--- src/rtl/Purple_Jade_pkg.sv ---
// Shared execute-stage types: opcodes, flag layout and the ROB/register writeback buses.
package Purple_Jade_pkg;

  localparam int unsigned WORD_SIZE_P  = 32;
  localparam int unsigned ROB_ENTRY    = 16;
  localparam int unsigned NUM_PHYS_REG = 64;

  localparam int unsigned ROB_TAG_W = $clog2(ROB_ENTRY);
  localparam int unsigned PREG_W    = $clog2(NUM_PHYS_REG);

  // Opcode space is wider than the eight logic ops so illegal encodings exist.
  localparam int unsigned WIDTH_OP = 4;
  localparam logic [WIDTH_OP-1:0] OP_AND  = 4'd0;
  localparam logic [WIDTH_OP-1:0] OP_XOR  = 4'd1;
  localparam logic [WIDTH_OP-1:0] OP_OR   = 4'd2;
  localparam logic [WIDTH_OP-1:0] OP_NEG  = 4'd3;
  localparam logic [WIDTH_OP-1:0] OP_LSLS = 4'd4;
  localparam logic [WIDTH_OP-1:0] OP_LSRS = 4'd5;
  localparam logic [WIDTH_OP-1:0] OP_ASRS = 4'd6;
  localparam logic [WIDTH_OP-1:0] OP_RORS = 4'd7;

  // Flags are packed {N,Z,C,V}, N in the MSB.
  localparam int unsigned NUM_FLAGS = 4;
  localparam int unsigned FLAG_N    = 3;
  localparam int unsigned FLAG_Z    = 2;
  localparam int unsigned FLAG_C    = 1;
  localparam int unsigned FLAG_V    = 0;

  typedef struct packed {
    logic                   valid;
    logic [PREG_W-1:0]      dest;
    logic [WORD_SIZE_P-1:0] result;
    logic [NUM_FLAGS-1:0]   flags;
  } cdb_t;

  typedef struct packed {
    logic [ROB_TAG_W-1:0] rob_dest;
    cdb_t                 cdb;
  } rob_wb_t;

  typedef struct packed {
    logic w_v;
    cdb_t cdb;
  } reg_wb_t;

  localparam int unsigned ROB_WB_WIDTH = $bits(rob_wb_t);
  localparam int unsigned REG_WB_WIDTH = $bits(reg_wb_t);

  // Stage payload width; units narrower than this zero-extend their result.
  localparam int unsigned FU_WIDTH = WORD_SIZE_P;

  typedef struct packed {
    logic [ROB_TAG_W-1:0] rob_dest;
    logic [PREG_W-1:0]    dest;
    logic [FU_WIDTH-1:0]  result;
    logic [NUM_FLAGS-1:0] flags;
  } fu_stage_t;

  function automatic logic is_legal_logic_op(input logic [WIDTH_OP-1:0] op);
    return op <= OP_RORS;
  endfunction

endpackage

--- src/rtl/fu_logic_alu.sv ---
// Combinational logic/shift datapath producing the result and {N,Z,C,V} flags.
module fu_logic_alu
  import Purple_Jade_pkg::*;
#(
  parameter int unsigned WIDTH_P = WORD_SIZE_P
) (
  input  logic [WIDTH_OP-1:0]  opcode_i,
  input  logic [WIDTH_P-1:0]   operand1_i,
  input  logic [WIDTH_P-1:0]   operand2_i,
  input  logic [NUM_FLAGS-1:0] flags_i,
  output logic [WIDTH_P-1:0]   result_o,
  output logic [NUM_FLAGS-1:0] flags_o,
  output logic                 illegal_o
);

  localparam int unsigned AmtW = $clog2(WIDTH_P) + 1;

  logic [AmtW-1:0]      amt;
  logic [2*WIDTH_P-1:0] lsl_ext;
  logic [2*WIDTH_P-1:0] lsr_ext;
  logic [2*WIDTH_P-1:0] asr_ext;
  logic [2*WIDTH_P-1:0] ror_ext;
  logic [WIDTH_P-1:0]   res;
  logic                 carry;
  logic                 is_shift;

  assign amt = operand2_i[AmtW-1:0];

  // Shifting into a double-width field leaves the last bit shifted out at the seam.
  assign lsl_ext = {{WIDTH_P{1'b0}}, operand1_i} << amt;
  assign lsr_ext = {operand1_i, {WIDTH_P{1'b0}}} >> amt;
  assign asr_ext = $signed({operand1_i, {WIDTH_P{1'b0}}}) >>> amt;
  assign ror_ext = {operand1_i, operand1_i} >> amt[AmtW-2:0];

  always_comb begin
    res       = '0;
    carry     = flags_i[FLAG_C];
    is_shift  = 1'b0;
    illegal_o = 1'b0;
    unique case (opcode_i)
      OP_AND: res = operand1_i & operand2_i;
      OP_XOR: res = operand1_i ^ operand2_i;
      OP_OR:  res = operand1_i | operand2_i;
      OP_NEG: res = -operand1_i;
      OP_LSLS: begin
        res      = lsl_ext[WIDTH_P-1:0];
        carry    = lsl_ext[WIDTH_P];
        is_shift = 1'b1;
      end
      OP_LSRS: begin
        res      = lsr_ext[2*WIDTH_P-1:WIDTH_P];
        carry    = lsr_ext[WIDTH_P-1];
        is_shift = 1'b1;
      end
      OP_ASRS: begin
        res      = asr_ext[2*WIDTH_P-1:WIDTH_P];
        carry    = asr_ext[WIDTH_P-1];
        is_shift = 1'b1;
      end
      OP_RORS: begin
        res      = ror_ext[WIDTH_P-1:0];
        carry    = ror_ext[WIDTH_P-1];
        is_shift = 1'b1;
      end
      default: illegal_o = 1'b1;
    endcase
    if (is_shift && (amt == '0)) begin
      carry = flags_i[FLAG_C];
    end
  end

  always_comb begin
    result_o = res;
    flags_o  = flags_i;
    if (!illegal_o) begin
      flags_o[FLAG_N] = res[WIDTH_P-1];
      flags_o[FLAG_Z] = (res == '0);
      flags_o[FLAG_C] = carry;
      flags_o[FLAG_V] = flags_i[FLAG_V];
    end
  end

endmodule

--- src/rtl/fu_logic_pipe.sv ---
// Pipelined logic/shift functional unit: ALU ahead of a bubble-collapsing valid/ready pipe
// feeding the ROB and register-file writeback buses.
module fu_logic_pipe
  import Purple_Jade_pkg::*;
#(
  parameter int unsigned WIDTH_P  = WORD_SIZE_P,
  parameter int unsigned STAGES_P = 2
) (
  input  logic                    clk_i,
  input  logic                    reset_i,
  input  logic                    exe_v_i,
  output logic                    ready_o,
  input  logic [WIDTH_OP-1:0]     opcode_i,
  input  logic [WIDTH_P-1:0]      operand1_i,
  input  logic [WIDTH_P-1:0]      operand2_i,
  input  logic [NUM_FLAGS-1:0]    flags_i,
  input  logic [ROB_TAG_W-1:0]    rob_dest_i,
  input  logic [PREG_W-1:0]       reg_dest_i,
  input  logic                    flush_i,
  input  logic                    out_ready_i,
  output logic                    out_v_o,
  output logic [ROB_WB_WIDTH-1:0] logic_rob_o,
  output logic [REG_WB_WIDTH-1:0] logic_reg_o
);

  localparam int unsigned Last = STAGES_P - 1;

  logic [WIDTH_P-1:0]   alu_result;
  logic [NUM_FLAGS-1:0] alu_flags;
  logic                 alu_illegal;
  fu_stage_t            issue_payload;

  logic [STAGES_P-1:0]  stage_v;
  logic [STAGES_P-1:0]  stage_load;
  fu_stage_t            stage_d [STAGES_P];

  rob_wb_t              rob_wb;
  reg_wb_t              reg_wb;

  fu_logic_alu #(
    .WIDTH_P (WIDTH_P)
  ) u_alu (
    .opcode_i   (opcode_i),
    .operand1_i (operand1_i),
    .operand2_i (operand2_i),
    .flags_i    (flags_i),
    .result_o   (alu_result),
    .flags_o    (alu_flags),
    .illegal_o  (alu_illegal)
  );

  always_comb begin
    issue_payload          = '0;
    issue_payload.rob_dest = rob_dest_i;
    issue_payload.dest     = reg_dest_i;
    issue_payload.result   = FU_WIDTH'(alu_result);
    issue_payload.flags    = alu_flags;
  end

  // Stage k is blocked only if it and every stage after it are full and the CDB stalls.
  always_comb begin
    logic blocked;
    blocked    = !out_ready_i;
    stage_load = '0;
    for (int k = int'(Last); k >= 0; k--) begin
      blocked       = blocked && stage_v[k];
      stage_load[k] = !blocked;
    end
  end

  assign ready_o = stage_load[0];

  for (genvar g = 0; g < STAGES_P; g++) begin : gen_stage
    logic      in_v;
    fu_stage_t in_d;
    logic      v_q;
    fu_stage_t d_q;

    if (g == 0) begin : gen_head
      assign in_v = exe_v_i;
      assign in_d = issue_payload;
    end else begin : gen_body
      assign in_v = stage_v[g-1];
      assign in_d = stage_d[g-1];
    end

    // Flush only kills valid bits; a same-cycle issue is dropped along with them.
    always_ff @(posedge clk_i) begin
      if (reset_i) begin
        v_q <= 1'b0;
        d_q <= '0;
      end else if (flush_i) begin
        v_q <= 1'b0;
      end else if (stage_load[g]) begin
        v_q <= in_v;
        if (in_v) begin
          d_q <= in_d;
        end
      end
    end

    assign stage_v[g] = v_q;
    assign stage_d[g] = d_q;
  end

  assign out_v_o = stage_v[Last];

  always_comb begin
    rob_wb              = '0;
    rob_wb.rob_dest     = stage_d[Last].rob_dest;
    rob_wb.cdb.valid    = out_v_o;
    rob_wb.cdb.dest     = stage_d[Last].dest;
    rob_wb.cdb.result   = stage_d[Last].result;
    rob_wb.cdb.flags    = stage_d[Last].flags;
    reg_wb              = '0;
    reg_wb.w_v          = out_v_o;
    reg_wb.cdb          = rob_wb.cdb;
  end

  assign logic_rob_o = rob_wb;
  assign logic_reg_o = reg_wb;

`ifndef SYNTHESIS
  always_ff @(posedge clk_i) begin
    if (!reset_i && !flush_i && exe_v_i && ready_o && alu_illegal) begin
      $error("fu_logic_pipe: illegal opcode %0h accepted", opcode_i);
    end
  end
`endif

endmodule
--- config.mk ---
export PLATFORM = ihp-sg13g2
export DESIGN_NAME = fu_logic_pipe
export DESIGN_NICKNAME = d
export VERILOG_FILES = /design/src/rtl/Purple_Jade_pkg.sv /design/src/rtl/fu_logic_alu.sv /design/src/rtl/fu_logic_pipe.sv
export SDC_FILE = /design/constraint.sdc
export NUM_CORES = 1
export LEC_CHECK = 0
export BUFFER_PORTS_ARGS = -buffer_cell sg13g2_buf_4
export CAP_MARGIN = 30
export CORE_ASPECT_RATIO = 1.2
export CORE_UTILIZATION = 43
export CTS_BUF_LIST = sg13g2_buf_4 sg13g2_buf_8 sg13g2_buf_16
export CTS_CLUSTER_DIAMETER = 200
export DETAILED_ROUTE_END_ITERATION = 16
export PLACE_DENSITY = 0.64
export SETUP_SLACK_MARGIN = 0.05
export SLEW_MARGIN = 25
export SYNTH_ARGS = -nofsm -noshare
export SYNTH_HDL_FRONTEND = slang
export SYNTH_SLANG_ARGS = --single-unit
export TNS_END_PERCENT = 5
--- constraint.sdc ---
create_clock -name clk_i -period 5.65 [get_ports clk_i]
set_input_delay 0.8475 -clock clk_i [delete_from_list [all_inputs] [get_ports clk_i]]
set_output_delay 0.8475 -clock clk_i [all_outputs]
set_load 0.02 [all_outputs]
# Word-level counts from Yosys, hierarchy flattened
# Cells that the tools add are included.
[totals]
input_bits = 87
wordCells = 46
ff_bits = 94
[op_classes]
n_shift = 4
n_eq_ne = 7
reduce_logical = 13
muxes = 5
bitwise_logic = 6
add_sub_neg = 1
[op_table]
columns = ["operator", "count"]
rows = [
  ["$pmux W32 S8", 1],
  ["$shr A64 B5 Y32", 1],
  ["$shr A64 B6 Y64", 1],
  ["$sshr A64 B6 Y64", 1],
  ["$shl A32 B6 Y33", 1],
  ["$and A32 B32 Y32", 1],
  ["$logic_not A32 Y1", 1],
  ["$neg A32 Y32", 1],
  ["$or A32 B32 Y32", 1],
  ["$xor A32 B32 Y32", 1],
  ["$eq A4 B3 Y1 const B", 4],
  ["$eq A4 B2 Y1 const B", 2],
  ["$reduce_or A8 Y1", 1],
  ["$logic_not A6 Y1", 1],
  ["$reduce_and A3 Y1", 2],
  ["$eq A4 B1 Y1 const B", 1],
  ["$logic_not A4 Y1", 1],
  ["$mux W4", 1],
  ["$pmux W1 S4", 1],
  ["$reduce_or A4 Y1", 1],
  ["$logic_and A1 B1 Y1", 3],
  ["$not A1 Y1", 3],
  ["$logic_not A1 Y1", 2],
  ["$mux W1", 2],
  ["$reduce_or A2 Y1", 1],
]

# Logic depth before layout (Yosys ltp)
# Gate-level depths: netlist of run 1.
[depth]
depth_word = 6
mapped_depth = 15
mapped_depth_nobuf = 10

# Hierarchy
# From an unflattened synthesis of run 1, not the netlist that was laid out.
[unflattened]
hier_cells = 1498
hier_area_um2 = 21481.0
[modules_own_cells]
columns = ["mod", "n_inst", "area_each_um2", "cells_per_inst", "seq_area_each_um2"]
rows = [
  ["fu_logic_alu", 1, 12986.0, 1029, 0.0],
  ["fu_logic_pipe", 1, 8495.0, 469, 4604.9],
]

# Worst setup path before layout of run 1
# OpenSTA, ideal clock, no wires.
[synth_path]
path_type = "input-to-reg"
startpoint = "input port operand2_i[0]"
endpoint = "register gen_stage[0].d_q[2] (netlist bit)"
setup_ns = 0.129
n_path_buf = 3
arrival_ns = 2.557
path_slack_ns = 2.965
path_stages = 13
required_time_ns = 5.521
path_cell_list = "buf_4 buf_4 buf_4 mux4_1 mux2_1 a22oi_1 nand4_1 a221oi_1 and4_1 nand4_1 nor4_2 nand4_1 o21ai_1"
[synth_between]
elab_chain_len = 4
word_cells_on_any_way = 10
classes_between = "shift: 4; mux: 2; bitwise: 3; reduce/logical: 1"
[synth_lines]
columns = ["item", "line_no", "text"]
rows = [
  ["start, declared", "fu_logic_pipe.sv:15", "input logic [WIDTH_P-1:0] operand2_i,"],
  ["$sshr A64 B6 Y64, or another cell as far along", "fu_logic_alu.sv:32", "assign asr_ext = $signed({operand1_i, {WIDTH_P{1'b0}}}) >>> amt;"],
  ["$pmux W32 S8 (*)", "fu_logic_alu.sv:40", "unique case (opcode_i)"],
  ["$logic_not A32 Y1 (*)", "fu_logic_alu.sv:77", "flags_o[FLAG_Z] = (res == '0);"],
  ["$mux W4 (*)", "fu_logic_alu.sv:75", "if (!illegal_o) begin"],
  ["end signal, assigned", "fu_logic_pipe.sv:97", "d_q <= in_d;"],
  ["end, declared", "fu_logic_pipe.sv:77", "fu_stage_t d_q;"],
]
# Mark *: on every way between the ends. The rest lies on a longest branch, timed or not.
# A chain may end at the register's enable or synchronous reset.

# Worst setup path in the final report of run 1
# Same ends and word-level chain as after synthesis.

==> results.tsv, run 1 <==
stage	metric	value	unit
outcome	status	completed	
sta	fin_crit_sh	63.72	%
floorplanning	n_tap_cell	0	
yosys	syn_area_per_cell	13.11	um^2
global_route	grt_pass1_vias	12991	
clock_network	cts_buffer_depth	3	
floorplanning	initial_utilization	43.39	%
worst_setup_path	crit_required	5800	ps
worst_setup_path	path_max_fanout	8	
worst_setup_path	crit_type	in -> reg	
worst_setup_path	critPathSlowestCell	buf_1	
sta	hold_violations	0	
detailed_routing	via_count	13536	
sta	finalMaxSlewViolations	0	
floorplanning	dieArea	66300	um^2
detailed_routing	ant_nets	0	
finish	fillCellCount	2992	
detailed_routing	drtPass1Iterations	5	
place	gp_congestion	0.6547	
yosys	netlist_area	21260	um^2
sta	setup_viol	0	
yosys	yosysTopAreaCellShare	21.66	%
finish	regArea	4605	um^2
clock_network	cts_setup_buffers	0	
sta	drv_fanout	0	
clock_network	ctsHoldBuffers	0	
detailed_routing	drtIter0Drc	1522	
clock_network	cts.htree.levels	4	
floorplanning	fp-row-count	64	
floorplanning	ioPinCount	180	
global_route	grt_pass1_wl	101.5	mm
clock_network	clock-sinks	94	
detailed_routing	drcViolationCount	0	
yosys	yosysUniqueCellTypes	33	
yosys	dominantRegCellSynth	dfrbpq_1	
clock_network	cts_tree	built	
worst_setup_path	crit_top_cell	buf_1	
place	place_hpwl	58.94	mm
clock_network	cts_resized	0	
finish	drive_gt1_share	11.30	%
worst_setup_path	crit_chain	buf_4 -> buf_1 -> buf_1 -> buf_1 -> buf_1 -> mux4_1 -> mux2_1 -> a22oi_1 -> nand4_1 -> a221oi_1 -> and4_1 -> nand4_1 -> nor4_2 -> nand4_1 -> o21ai_1	
yosys	ys_seq_area_share	21.66	%
worst_setup_path	worstSetupEndpointType	register	
sta	tightest_slew	772.9	ps
place	io_buffer_count	179	
sta	max_freq	0.2778	GHz
clock_network	clock_latency	280	ps
yosys	netlist_top_cells_area	dfrbpq_1 22%, mux4_1 11%, mux2_1 9.1%, nand2_1 7.1%, buf_1 6.8%	
sta	grt_setup_unrepaired	no	
sta	post-route-min-period	3600	ps
yosys	ys_top_cells_by_count	207 x nand2_1, 198 x buf_1, 152 x a21oi_1	
worst_setup_path	slowest_delay	340	ps
power_and_ir_drop	ir_worst_vdd	0.003786	V
detailed_routing	drt-wirelength-per-cell	37.91	um
job	drv_cap	0	
yosys	synth-seq-cells	94	
power_and_ir_drop	power	2.099	mW
clock_network	path_clk_slew	30	ps
detailed_routing	viasPerCell	7.321	
global_route	groute.usage.overall	13.60	%
floorplanning	die_w	238.0	um
finish	area_growth	14.98	%
finish	diodes	0	
global_route	overflow	0	
sta	setup_tns	0	ps
floorplanning	die-height	278.6	um
yosys	yosysTopAreaCell	dfrbpq_1	
clock_network	cts.root.buffer_cell	buf_8	
clock_network	cts_buffers	25	
yosys	synth_cells	1622	
sta	finClkSkew	3.953	ps
sta	slew_headroom	69.17	%
yosys	synth_warnings	1	
floorplanning	core	49000	um^2
power_and_ir_drop	pwr_density_cell	85.85	nW/um^2
worst_setup_path	cp-start-kind	input pin	
hold_path	hp-class	reg -> reg	
global_route	antenna_found_initial	0	
global_route	grt_max_degree	9	
finish	multi_input_area	14180	um^2
power_and_ir_drop	p_leak	1652	nW
finish	final_net_count	1936	
worst_setup_path	arrival	3750	ps
detailed_routing	routed_wl	70.09	mm
yosys	synth.most_common_cell	nand2_1	
sequential cells by signal, summed over array words and instances (netlist names):
name and cells:
gen_stage.v_q 1, gen_stage.d_q 46, logic_rob_o 4, logic_reg_o 42, out_v_o 1
cells by family after synthesis:
group / after synthesis / synth area share [%]
other: 1 / 0.03414
flip-flops: 94 / 21.66
XOR/XNOR: 18 / 1.229
AO/OA/AOI/OAI: 345 / 16.82
multiplexers: 167 / 19.88
buffers and inverters: 299 / 11.61
AND/OR/NAND/NOR: 698 / 28.76
path summary, 6_finish.rpt:
kind / startpoint / to / slack (ps) / cells past startpoint
min reg2reg: gen_stage[0].d_q[39]$_SDFFE_PP0P_ / logic_reg_o[39]$_SDFFE_PP0P_ / 290 / 2
max reg2reg: out_v_o$_SDFFE_PP0N_ / gen_stage[0].d_q[24]$_SDFFE_PP0P_ / 4000 / 8
max: operand2_i[0] / gen_stage[0].d_q[2]$_SDFFE_PP0P_ / 2050 / 15
min: gen_stage[0].d_q[39]$_SDFFE_PP0P_ / logic_reg_o[39]$_SDFFE_PP0P_ / 290 / 2
through the flow:
step                      utilization, %  setup WS (ps)  hold slack [ps]  std cells  cell area [um^2]
after floorplan                        -           2965            273.2       1715             21940
after global placement             48.31           1911            279.9       1822             23670
after detailed placement           48.31           1794            285.5       1822             23670
after CTS                          49.89           2087            286.8       1849             24450
after global routing               49.89           1936            308.7       1849             24450
final                              49.89           2050            290.3       1849             24450
worst max-delay path: cells and delay by family:
kind,cells,cell delay (ps)
compound gates,3,440
buf+inv,5,1210
mux,2,480
simple gates,5,770
metal layers:
metal   GRT usage, %  wire length (um)  up-vias
Metal3         19.97             29410      972
Metal4         4.183             10850       83
Metal2         31.87             29190     6247
Metal5        0.2013               640        -
Metal1             -                 -     6234
where the power goes:
group	switching (mW)	internal [mW]	total (mW)
combinational	0.321	0.218	0.540
clock	0.200	0.426	0.628
sequential	0.00686	0.925	0.932
total	0.528	1.57	2.10
placed cells by master, fill, tap and decap left out:
master / n
nand4_1: 26
mux2_1: 107
o21ai_1: 67
nor4_1: 38
mux4_1: 60
xor2_1: 5
and3_1: 15
nand3_1: 38
nand2_1: 207
buf_1: 204
a22oi_1: 56
a221oi_1: 51
nor3_2: 1
nand3b_1: 11
nor2b_1: 35
xnor2_1: 13
a21oi_1: 152
buf_4: 179
a21o_1: 19
tiehi: 94
or4_1: 10
nor4_2: 4
buf_16: 8
and4_1: 11
and2_1: 25
or3_1: 4
dfrbpq_1: 94
nor2_1: 132
buf_8: 17
or2_1: 28
inv_1: 25
nand2b_1: 45
nor3_1: 68
cell type report:
class | instances | area share [%]
Inverter | 23 | 0.5121
Timing Repair Buffer | 383 | 16.68
Tie cell | 94 | 2.791
Clock inverter | 2 | 0.04453
Sequential cell | 94 | 18.84
Clock buffer | 25 | 3.125
Multi-Input combinational cell | 1228 | 58.01
Note: power is estimated with default switching activity, not from simulation.
==> inputs of run 2 (changes only) <==
--- a/config.mk
+++ b/config.mk
@@ -12,7 +12,7 @@
 export CTS_BUF_LIST = sg13g2_buf_4 sg13g2_buf_8 sg13g2_buf_16
 export CTS_CLUSTER_DIAMETER = 200
 export DETAILED_ROUTE_END_ITERATION = 16
-export PLACE_DENSITY = 0.64
+export PLACE_DENSITY = 0.66
 export SETUP_SLACK_MARGIN = 0.05
 export SLEW_MARGIN = 25
 export SYNTH_ARGS = -nofsm -noshare
==> constraint.sdc (replaced) <==
create_clock -name clk_i -period 3.1 [get_ports clk_i]
set_input_delay 0.465 -clock clk_i [delete_from_list [all_inputs] [get_ports clk_i]]
set_output_delay 0.465 -clock clk_i [all_outputs]
set_load 0.02 [all_outputs]
==> results.tsv, run 2 (synthesis gave the netlist of run 1 again) <==
stage	metric	value	unit
finish	mostFrequentLayoutCells	207 x nand2_1, 206 x buf_1, 182 x buf_4	
sta	drv_fanout	0	
sta	post-route-min-period	2715	ps
worst_setup_path	arrival	2870	ps
sta	finalMaxSlewViolations	0	
worst_setup_path	crit_top_cell	nand4_1	
clock_network	cts_resized	0	
sta	tightest_slew	850.8	ps
power_and_ir_drop	ir_worst_vdd	0.007616	V
worst_setup_path	r2r_cells	9	
power_and_ir_drop	p_comb_share	26.1	%
finish	fillCellCount	2959	
place	place_hpwl	59.29	mm
detailed_routing	dr_wl_metal3	29.88	mm
clock_network	cts.htree.levels	4	
global_route	grt_pass1_vias	13198	
clock_network	cts_buffer_depth	3	
sta	fin_crit_sh	87.59	%
hold_path	min_from	gen_stage[0].d_q[43]$_SDFFE_PP0P_	
worst_setup_path	cp_top_family	simple AND/OR/NAND/NOR gates	
finish	final_net_count	1970	
floorplanning	fp-row-count	64	
worst_setup_path	critPathSlowestCell	a221oi_1	
power_and_ir_drop	pwr_density_cell	155.1	nW/um^2
sta	finalWorstSetupSlack	384.8	ps
sta	setup_tns	0	ps
job	drv_cap	0	
place	io_buffer_count	179	
power_and_ir_drop	switchingPower	0.9756	mW
worst_setup_path	crit_type	in -> reg	
power_and_ir_drop	p_leak	1636	nW
floorplanning	die-height	278.6	um
clock_network	cts_buffers	25	
hold_path	holdPathStages	2	
power_and_ir_drop	p_sw_share	25.35	%
global_route	overflow	0	
power_and_ir_drop	internal-power	2.871	mW
detailed_routing	drtPass1Iterations	6	
sta	max_freq	0.3683	GHz
sta	finClkSkew	5.223	ps
worst_setup_path	path_max_fanout	8	
sta	hold_violations	0	
power_and_ir_drop	clkPwrFrac	29.8	%
worst_setup_path	critPathBufInv	3	
worst_setup_path	slowest_delay	270	ps
detailed_routing	ant_nets	0	
sta	setup_viol	0	
floorplanning	ioPinCount	180	
clock_network	clock-sinks	94	
floorplanning	core	49000	um^2
detailed_routing	viasPerCell	7.308	
detailed_routing	drtIter0Drc	1453	
worst_setup_path	cp-start-kind	input pin	
global_route	grt_pass1_wl	102.3	mm
clock_network	ctsHoldBuffers	0	
finish	final_util	50.63	%
worst_setup_path	crit_chain	buf_4 -> buf_2 -> buf_1 -> mux2_1 -> a22oi_1 -> nand2_1 -> a221oi_1 -> nand4_1 -> a221oi_1 -> nand4_1 -> nor4_1 -> nand4_1 -> o21ai_1	
global_route	grt_max_degree	9	
clock_network	cts.root.buffer_cell	buf_8	
detailed_routing	wl_metal2	27.97	mm
detailed_routing	wl_metal4	11.24	mm
worst_setup_path	worstSetupEndpointType	register	
finish	final_common_cell	nand2_1	
place	place_ws	177.2	ps
finish	area_growth	16.69	%
detailed_routing	via_count	13761	
sta	slew_headroom	66.07	%
global_route	antenna_found_initial	0	
global_route	groute.usage.overall	13.60	%
finish	largest-register	gen_stage.d_q	
detailed_routing	drt-wirelength-per-cell	37.13	um
worst_setup_path	crit_required	3250	ps
outcome	status	completed	
clock_network	clock_latency	290	ps
floorplanning	n_tap_cell	0	
detailed_routing	drcViolationCount	0	
hold_path	hp-class	reg -> reg	
sta	grt_setup_unrepaired	no	
worst_setup_path	startpoint	operand2_i[0]	
floorplanning	initial_utilization	43.39	%
detailed_routing	routed_wl	69.92	mm
finish	diodes	0	
floorplanning	dieArea	66300	um^2
floorplanning	die_w	238.0	um
sta	timing.hold.ws	293.0	ps
clock_network	cts_setup_buffers	0	
finish	drive_gt1_share	12.80	%
clock_network	cts_tree	built	
power_and_ir_drop	p_seq_share	44.1	%
finish	largest_reg_flops	46	
worst_setup_path	worst-path-stages	13	
clock_network	path_clk_slew	30	ps
worst_setup_path	r2r_start	out_v_o$_SDFFE_PP0N_	
place	gp_congestion	0.7002	
[run 2: metal layers]
metal,track usage (%),share of wire [%],up-vias
Metal1,-,-,6307
Metal2,31.05,40,6294
Metal3,20.35,43,1043
Metal4,4.494,16,117
Metal5,0.2116,1.2,-
[run 2: tightest hold or removal path: stages, from the launching register on]
cell	delay (ps)
dfrbpq_1	170
nand2_1	40
a21oi_1	50
[run 2: stage by stage]
| stage | power (mW) | instances | instance area (um^2) |
|---|---|---|---|
| after floorplan | 2.358 | 1715 | 21940 |
| after global placement | 2.667 | 1856 | 24040 |
| after detailed placement | 2.678 | 1856 | 24040 |
| after CTS | 3.824 | 1883 | 24810 |
| after global routing | 3.965 | 1883 | 24810 |
| final | 3.849 | 1883 | 24810 |
[run 2: final cells by class]
| type | count | area [um^2] | share of cell area (%) |
|---|---|---|---|
| multi-input combinational | 1228 | 14180 | 57.16 |
| inverter | 23 | 125.2 | 0.5046 |
| clock inverter | 2 | 10.89 | 0.04388 |
| timing repair buffer | 417 | 4443 | 17.91 |
| tie | 94 | 682.2 | 2.750 |
| sequential | 94 | 4605 | 18.56 |
| clock buffer | 25 | 763.9 | 3.079 |
[run 2: path summary, 6_finish.rpt]
| check | to | slack (ps) |
|---|---|---|
| worst max-delay path | gen_stage[0].d_q[2]$_SDFFE_PP0P_ | 380 |
| worst min-delay path | logic_rob_o[44]$_SDFFE_PP0P_ | 290 |
| worst max register to register | gen_stage[0].d_q[19]$_SDFFE_PP0P_ | 1460 |
| worst min register to register | logic_rob_o[44]$_SDFFE_PP0P_ | 290 |
[run 2: power by group through the flow]
stage	clock network, mW	registers, mW	logic, mW
after floorplan	0	1.71	0.649
after global placement	0	1.71	0.955
after detailed placement	0	1.71	0.966
after CTS	1.16	1.70	0.968
after global routing	1.21	1.70	1.06
final	1.15	1.70	1.00
==> inputs of run 3 (changes only) <==
--- a/config.mk
+++ b/config.mk
@@ -5,6 +5,7 @@
 export SDC_FILE = /design/constraint.sdc
 export NUM_CORES = 1
 export LEC_CHECK = 0
+export ABC_AREA = 1
 export BUFFER_PORTS_ARGS = -buffer_cell sg13g2_buf_4
 export CAP_MARGIN = 30
 export CORE_ASPECT_RATIO = 1.2
@@ -12,7 +13,8 @@
 export CTS_BUF_LIST = sg13g2_buf_4 sg13g2_buf_8 sg13g2_buf_16
 export CTS_CLUSTER_DIAMETER = 200
 export DETAILED_ROUTE_END_ITERATION = 16
-export PLACE_DENSITY = 0.66
+export PLACE_DENSITY = 0.67
+export REMOVE_ABC_BUFFERS = 1
 export SETUP_SLACK_MARGIN = 0.05
 export SLEW_MARGIN = 25
 export SYNTH_ARGS = -nofsm -noshare
==> results.tsv, run 3 <==
stage	metric	value	unit
outcome	status	complete, but fails checks	
outcome	violations	max-fanout violations	
floorplanning	ioPinCount	180	
power_and_ir_drop	p_comb_share	23.3	%
worst_setup_path	r2r_start	out_v_o$_SDFFE_PP0N_	
global_route	groute.usage.overall	13.42	%
floorplanning	fp-row-count	60	
job	drv_cap	0	
worst_setup_path	slowest_delay	230	ps
global_route	grt_max_degree	17	
yosys	dominantRegCellSynth	dfrbpq_1	
finish	drive_gt1_share	10.45	%
clock_network	cts_tree	built	
yosys	syn_area_per_cell	10.21	um^2
detailed_routing	drt-wirelength-per-cell	28.43	um
yosys	ys_seq_area_share	24.31	%
worst_setup_path	cp_top_family	simple AND/OR/NAND/NOR gates	
worst_setup_path	worst-r2r-setup-slack	1390	ps
finish	area_growth	22.92	%
yosys	synth_xor_area_share	0.07662	%
yosys	ys_top_cells_by_count	408 x nand2_1, 290 x nand3_1, 208 x inv_1	
global_route	grt_pass1_wl	91.32	mm
clock_network	cts.htree.levels	4	
worst_setup_path	critPathBufInv	3	
clock_network	cts.root.buffer_cell	buf_8	
global_route	antenna_found_initial	0	
yosys	synth_warnings	1	
finish	final_cell_count_no_fill	2191	
worst_setup_path	worstSetupEndpointType	register	
yosys	synth_compound_area_share	20.04	%
floorplanning	core	43330	um^2
clock_network	cts_buffer_depth	2	
sta	setup_tns	0	ps
yosys	synth.most_common_cell	nand2_1	
yosys	yosysUniqueCellTypes	32	
detailed_routing	drtIter0Drc	1320	
yosys	synth_cells	1856	
sta	fin_crit_sh	91.74	%
sta	post-route-min-period	2844	ps
worst_setup_path	crit_chain	buf_4 -> nor2_2 -> nand4_1 -> nor3_2 -> nand4_1 -> nor3_2 -> nand4_1 -> buf_2 -> nor3_2 -> nand4_1 -> buf_4 -> nor3_2 -> nand3_1 -> nor2_2 -> nand3_1 -> nand2b_1 -> a21oi_2 -> nand3_1 -> a21oi_1	
worst_setup_path	crit_required	3270	ps
clock_network	clock-sinks	94	
sta	finClkSkew	5.103	ps
hold_path	holdPathStages	2	
power_and_ir_drop	clkPwrFrac	30.1	%
sta	finalMaxSlewViolations	0	
hold_path	min_from	logic_rob_o[44]$_SDFFE_PP0P_	
power_and_ir_drop	switchingPower	0.9354	mW
finish	largest_reg_flops	46	
place	place_hpwl	53.96	mm
power_and_ir_drop	p_leak	1338	nW
place	gp_congestion	0.6603	
power_and_ir_drop	p_sw_share	25.11	%
yosys	yosys.area_share.simple	41.17	%
place	dp_cells	2171	
yosys	synth_mux_area_share	0.1916	%
worst_setup_path	arrival	3010	ps
clock_network	path_clk_slew	30	ps
clock_network	cts_resized	0	
detailed_routing	drcViolationCount	0	
place	io_buffer_count	179	
worst_setup_path	critPathSlowestCell	nand4_1	
power_and_ir_drop	internal-power	2.789	mW
yosys	netlist_top_cells_area	dfrbpq_1 24%, nand2_1 16%, nand3_1 14%, o21ai_1 8.9%, a21oi_1 8.0%	
sta	grt_setup_unrepaired	no	
finish	largest-register	gen_stage.d_q	
finish	diodes	0	
floorplanning	dieArea	60030	um^2
worst_setup_path	cp-start-kind	input pin	
floorplanning	initial_utilization	43.72	%
sta	hold_violations	0	
power_and_ir_drop	pwr_density_cell	160.0	nW/um^2
floorplanning	n_tap_cell	0	
power_and_ir_drop	p_seq_share	46.6	%
detailed_routing	drtPass1Iterations	5	
worst_setup_path	crit_type	in -> reg	
yosys	yosysTopAreaCellShare	24.31	%
finish	final_common_cell	nand2_1	
sta	max_freq	0.3516	GHz
floorplanning	die_w	226.6	um
global_route	overflow	0	
worst_setup_path	r2r_cells	9	
hold_path	min_to	logic_rob_o[44]$_SDFFE_PP0P_	
sta	tightest_slew	417.9	ps
sta	setup_viol	0	
floorplanning	die-height	264.9	um
detailed_routing	routed_wl	62.30	mm
worst_setup_path	path_max_fanout	6	
finish	final_util	53.74	%
finish	mostFrequentLayoutCells	408 x nand2_1, 290 x nand3_1, 218 x buf_1	
sta	drv_fanout	1	
yosys	netlist_area	18940	um^2
finish	final_net_count	2278	
detailed_routing	via_count	13909	
worst_setup_path	reg2reg_to	gen_stage[0].d_q[37]$_SDFFE_PP0P_	
clock_network	cts_buffers	17	
sta	timing.hold.ws	285.8	ps
yosys	yosysTopAreaCell	dfrbpq_1	
detailed_routing	ant_nets	0	
yosys	synth_comb_area_leader	simple AND/OR/NAND/NOR gates	
sta	slew_headroom	83.33	%
detailed_routing	viasPerCell	6.348	
power_and_ir_drop	ir_worst_vdd	0.004470	V
hold_path	hp-class	reg -> reg	
global_route	grt_pass1_vias	13068	
yosys	synth-seq-cells	94	
clock_network	clock_latency	300	ps
[run 3: layer usage]
layer / GRT usage (%) / wire (um) / vias up
Metal3: 20.29 / 26860 / 885
Metal5: 0.05804 / 209 / -
Metal2: 32.23 / 26580 / 6264
Metal1: - / - / 6729
Metal4: 2.679 / 8662 / 31
[run 3: area by class of cell]
| class | instances | area [um^2] |
|---|---|---|
| fillers | 2809 | 20040 |
| multi-input cells | 1355 | 11650 |
| flip-flops and latches | 94 | 4605 |
| repair buffers | 421 | 4460 |
| inverters | 208 | 1132 |
| clock buffers | 17 | 749.3 |
| tie cells | 94 | 682.2 |
| clock inverters | 2 | 10.89 |
[run 3: what timing repair did]
action	CTS	global route
setup buffers	0	1
hold buffers	0	0
endpoints found under the setup margin	0	1
[run 3: metrics by stage]
step                      power, mW  area [um^2]  worst slack [ps]
after floorplan               2.190        18070             -1089
after global placement        2.588        22510             34.36
after detailed placement      2.594        22510            -16.48
after CTS                     3.727        23270             289.8
after global routing          3.873        23290             89.64
final                         3.726        23290             256.2
[run 3: worst register-to-register path, stage delays in order, from the launching register on]
cell,delay (ps)
dfrbpq_1,210
nand2b_1,90
nor2_1,60
nor3_1,310
buf_2,210
buf_1,180
buf_1,150
buf_1,190
o21ai_1,90
a21oi_1,80
[run 3: worst max path at each step]
stage	startpoint	endpoint	slack [ps]	cells past startpoint
floorplan	out_ready_i	gen_stage[0].d_q[2]$_SDFFE_PP0P_	-1090	9
global placement	opcode_i[0]	gen_stage[0].d_q[2]$_SDFFE_PP0P_	30	19
detailed placement	operand1_i[0]	gen_stage[0].d_q[2]$_SDFFE_PP0P_	-20	18
CTS	operand1_i[0]	gen_stage[0].d_q[2]$_SDFFE_PP0P_	290	18
global route	operand1_i[0]	gen_stage[0].d_q[2]$_SDFFE_PP0P_	90	19
finish	operand1_i[0]	gen_stage[0].d_q[2]$_SDFFE_PP0P_	260	19
[run 3: cell families (layout without fill, tap and decap cells)]
logic type	count (synthesis)	in the layout
XOR/XNOR	1	1
AO/OA/AOI/OAI	401	401
multiplexers	2	2
buffers and inverters	406	648
flip-flops	94	94
AND/OR/NAND/NOR	951	951
other	1	94
[run 3: power by group through the flow]
stage / registers (mW) / logic (mW) / clock network [mW]
3_5_place_dp: 1.75 / 0.842 / 0
5_1_grt: 1.74 / 0.942 / 1.19
2_1_floorplan: 1.77 / 0.423 / 0
3_3_place_gp: 1.75 / 0.837 / 0
6_report: 1.74 / 0.868 / 1.12
4_1_cts: 1.74 / 0.846 / 1.14
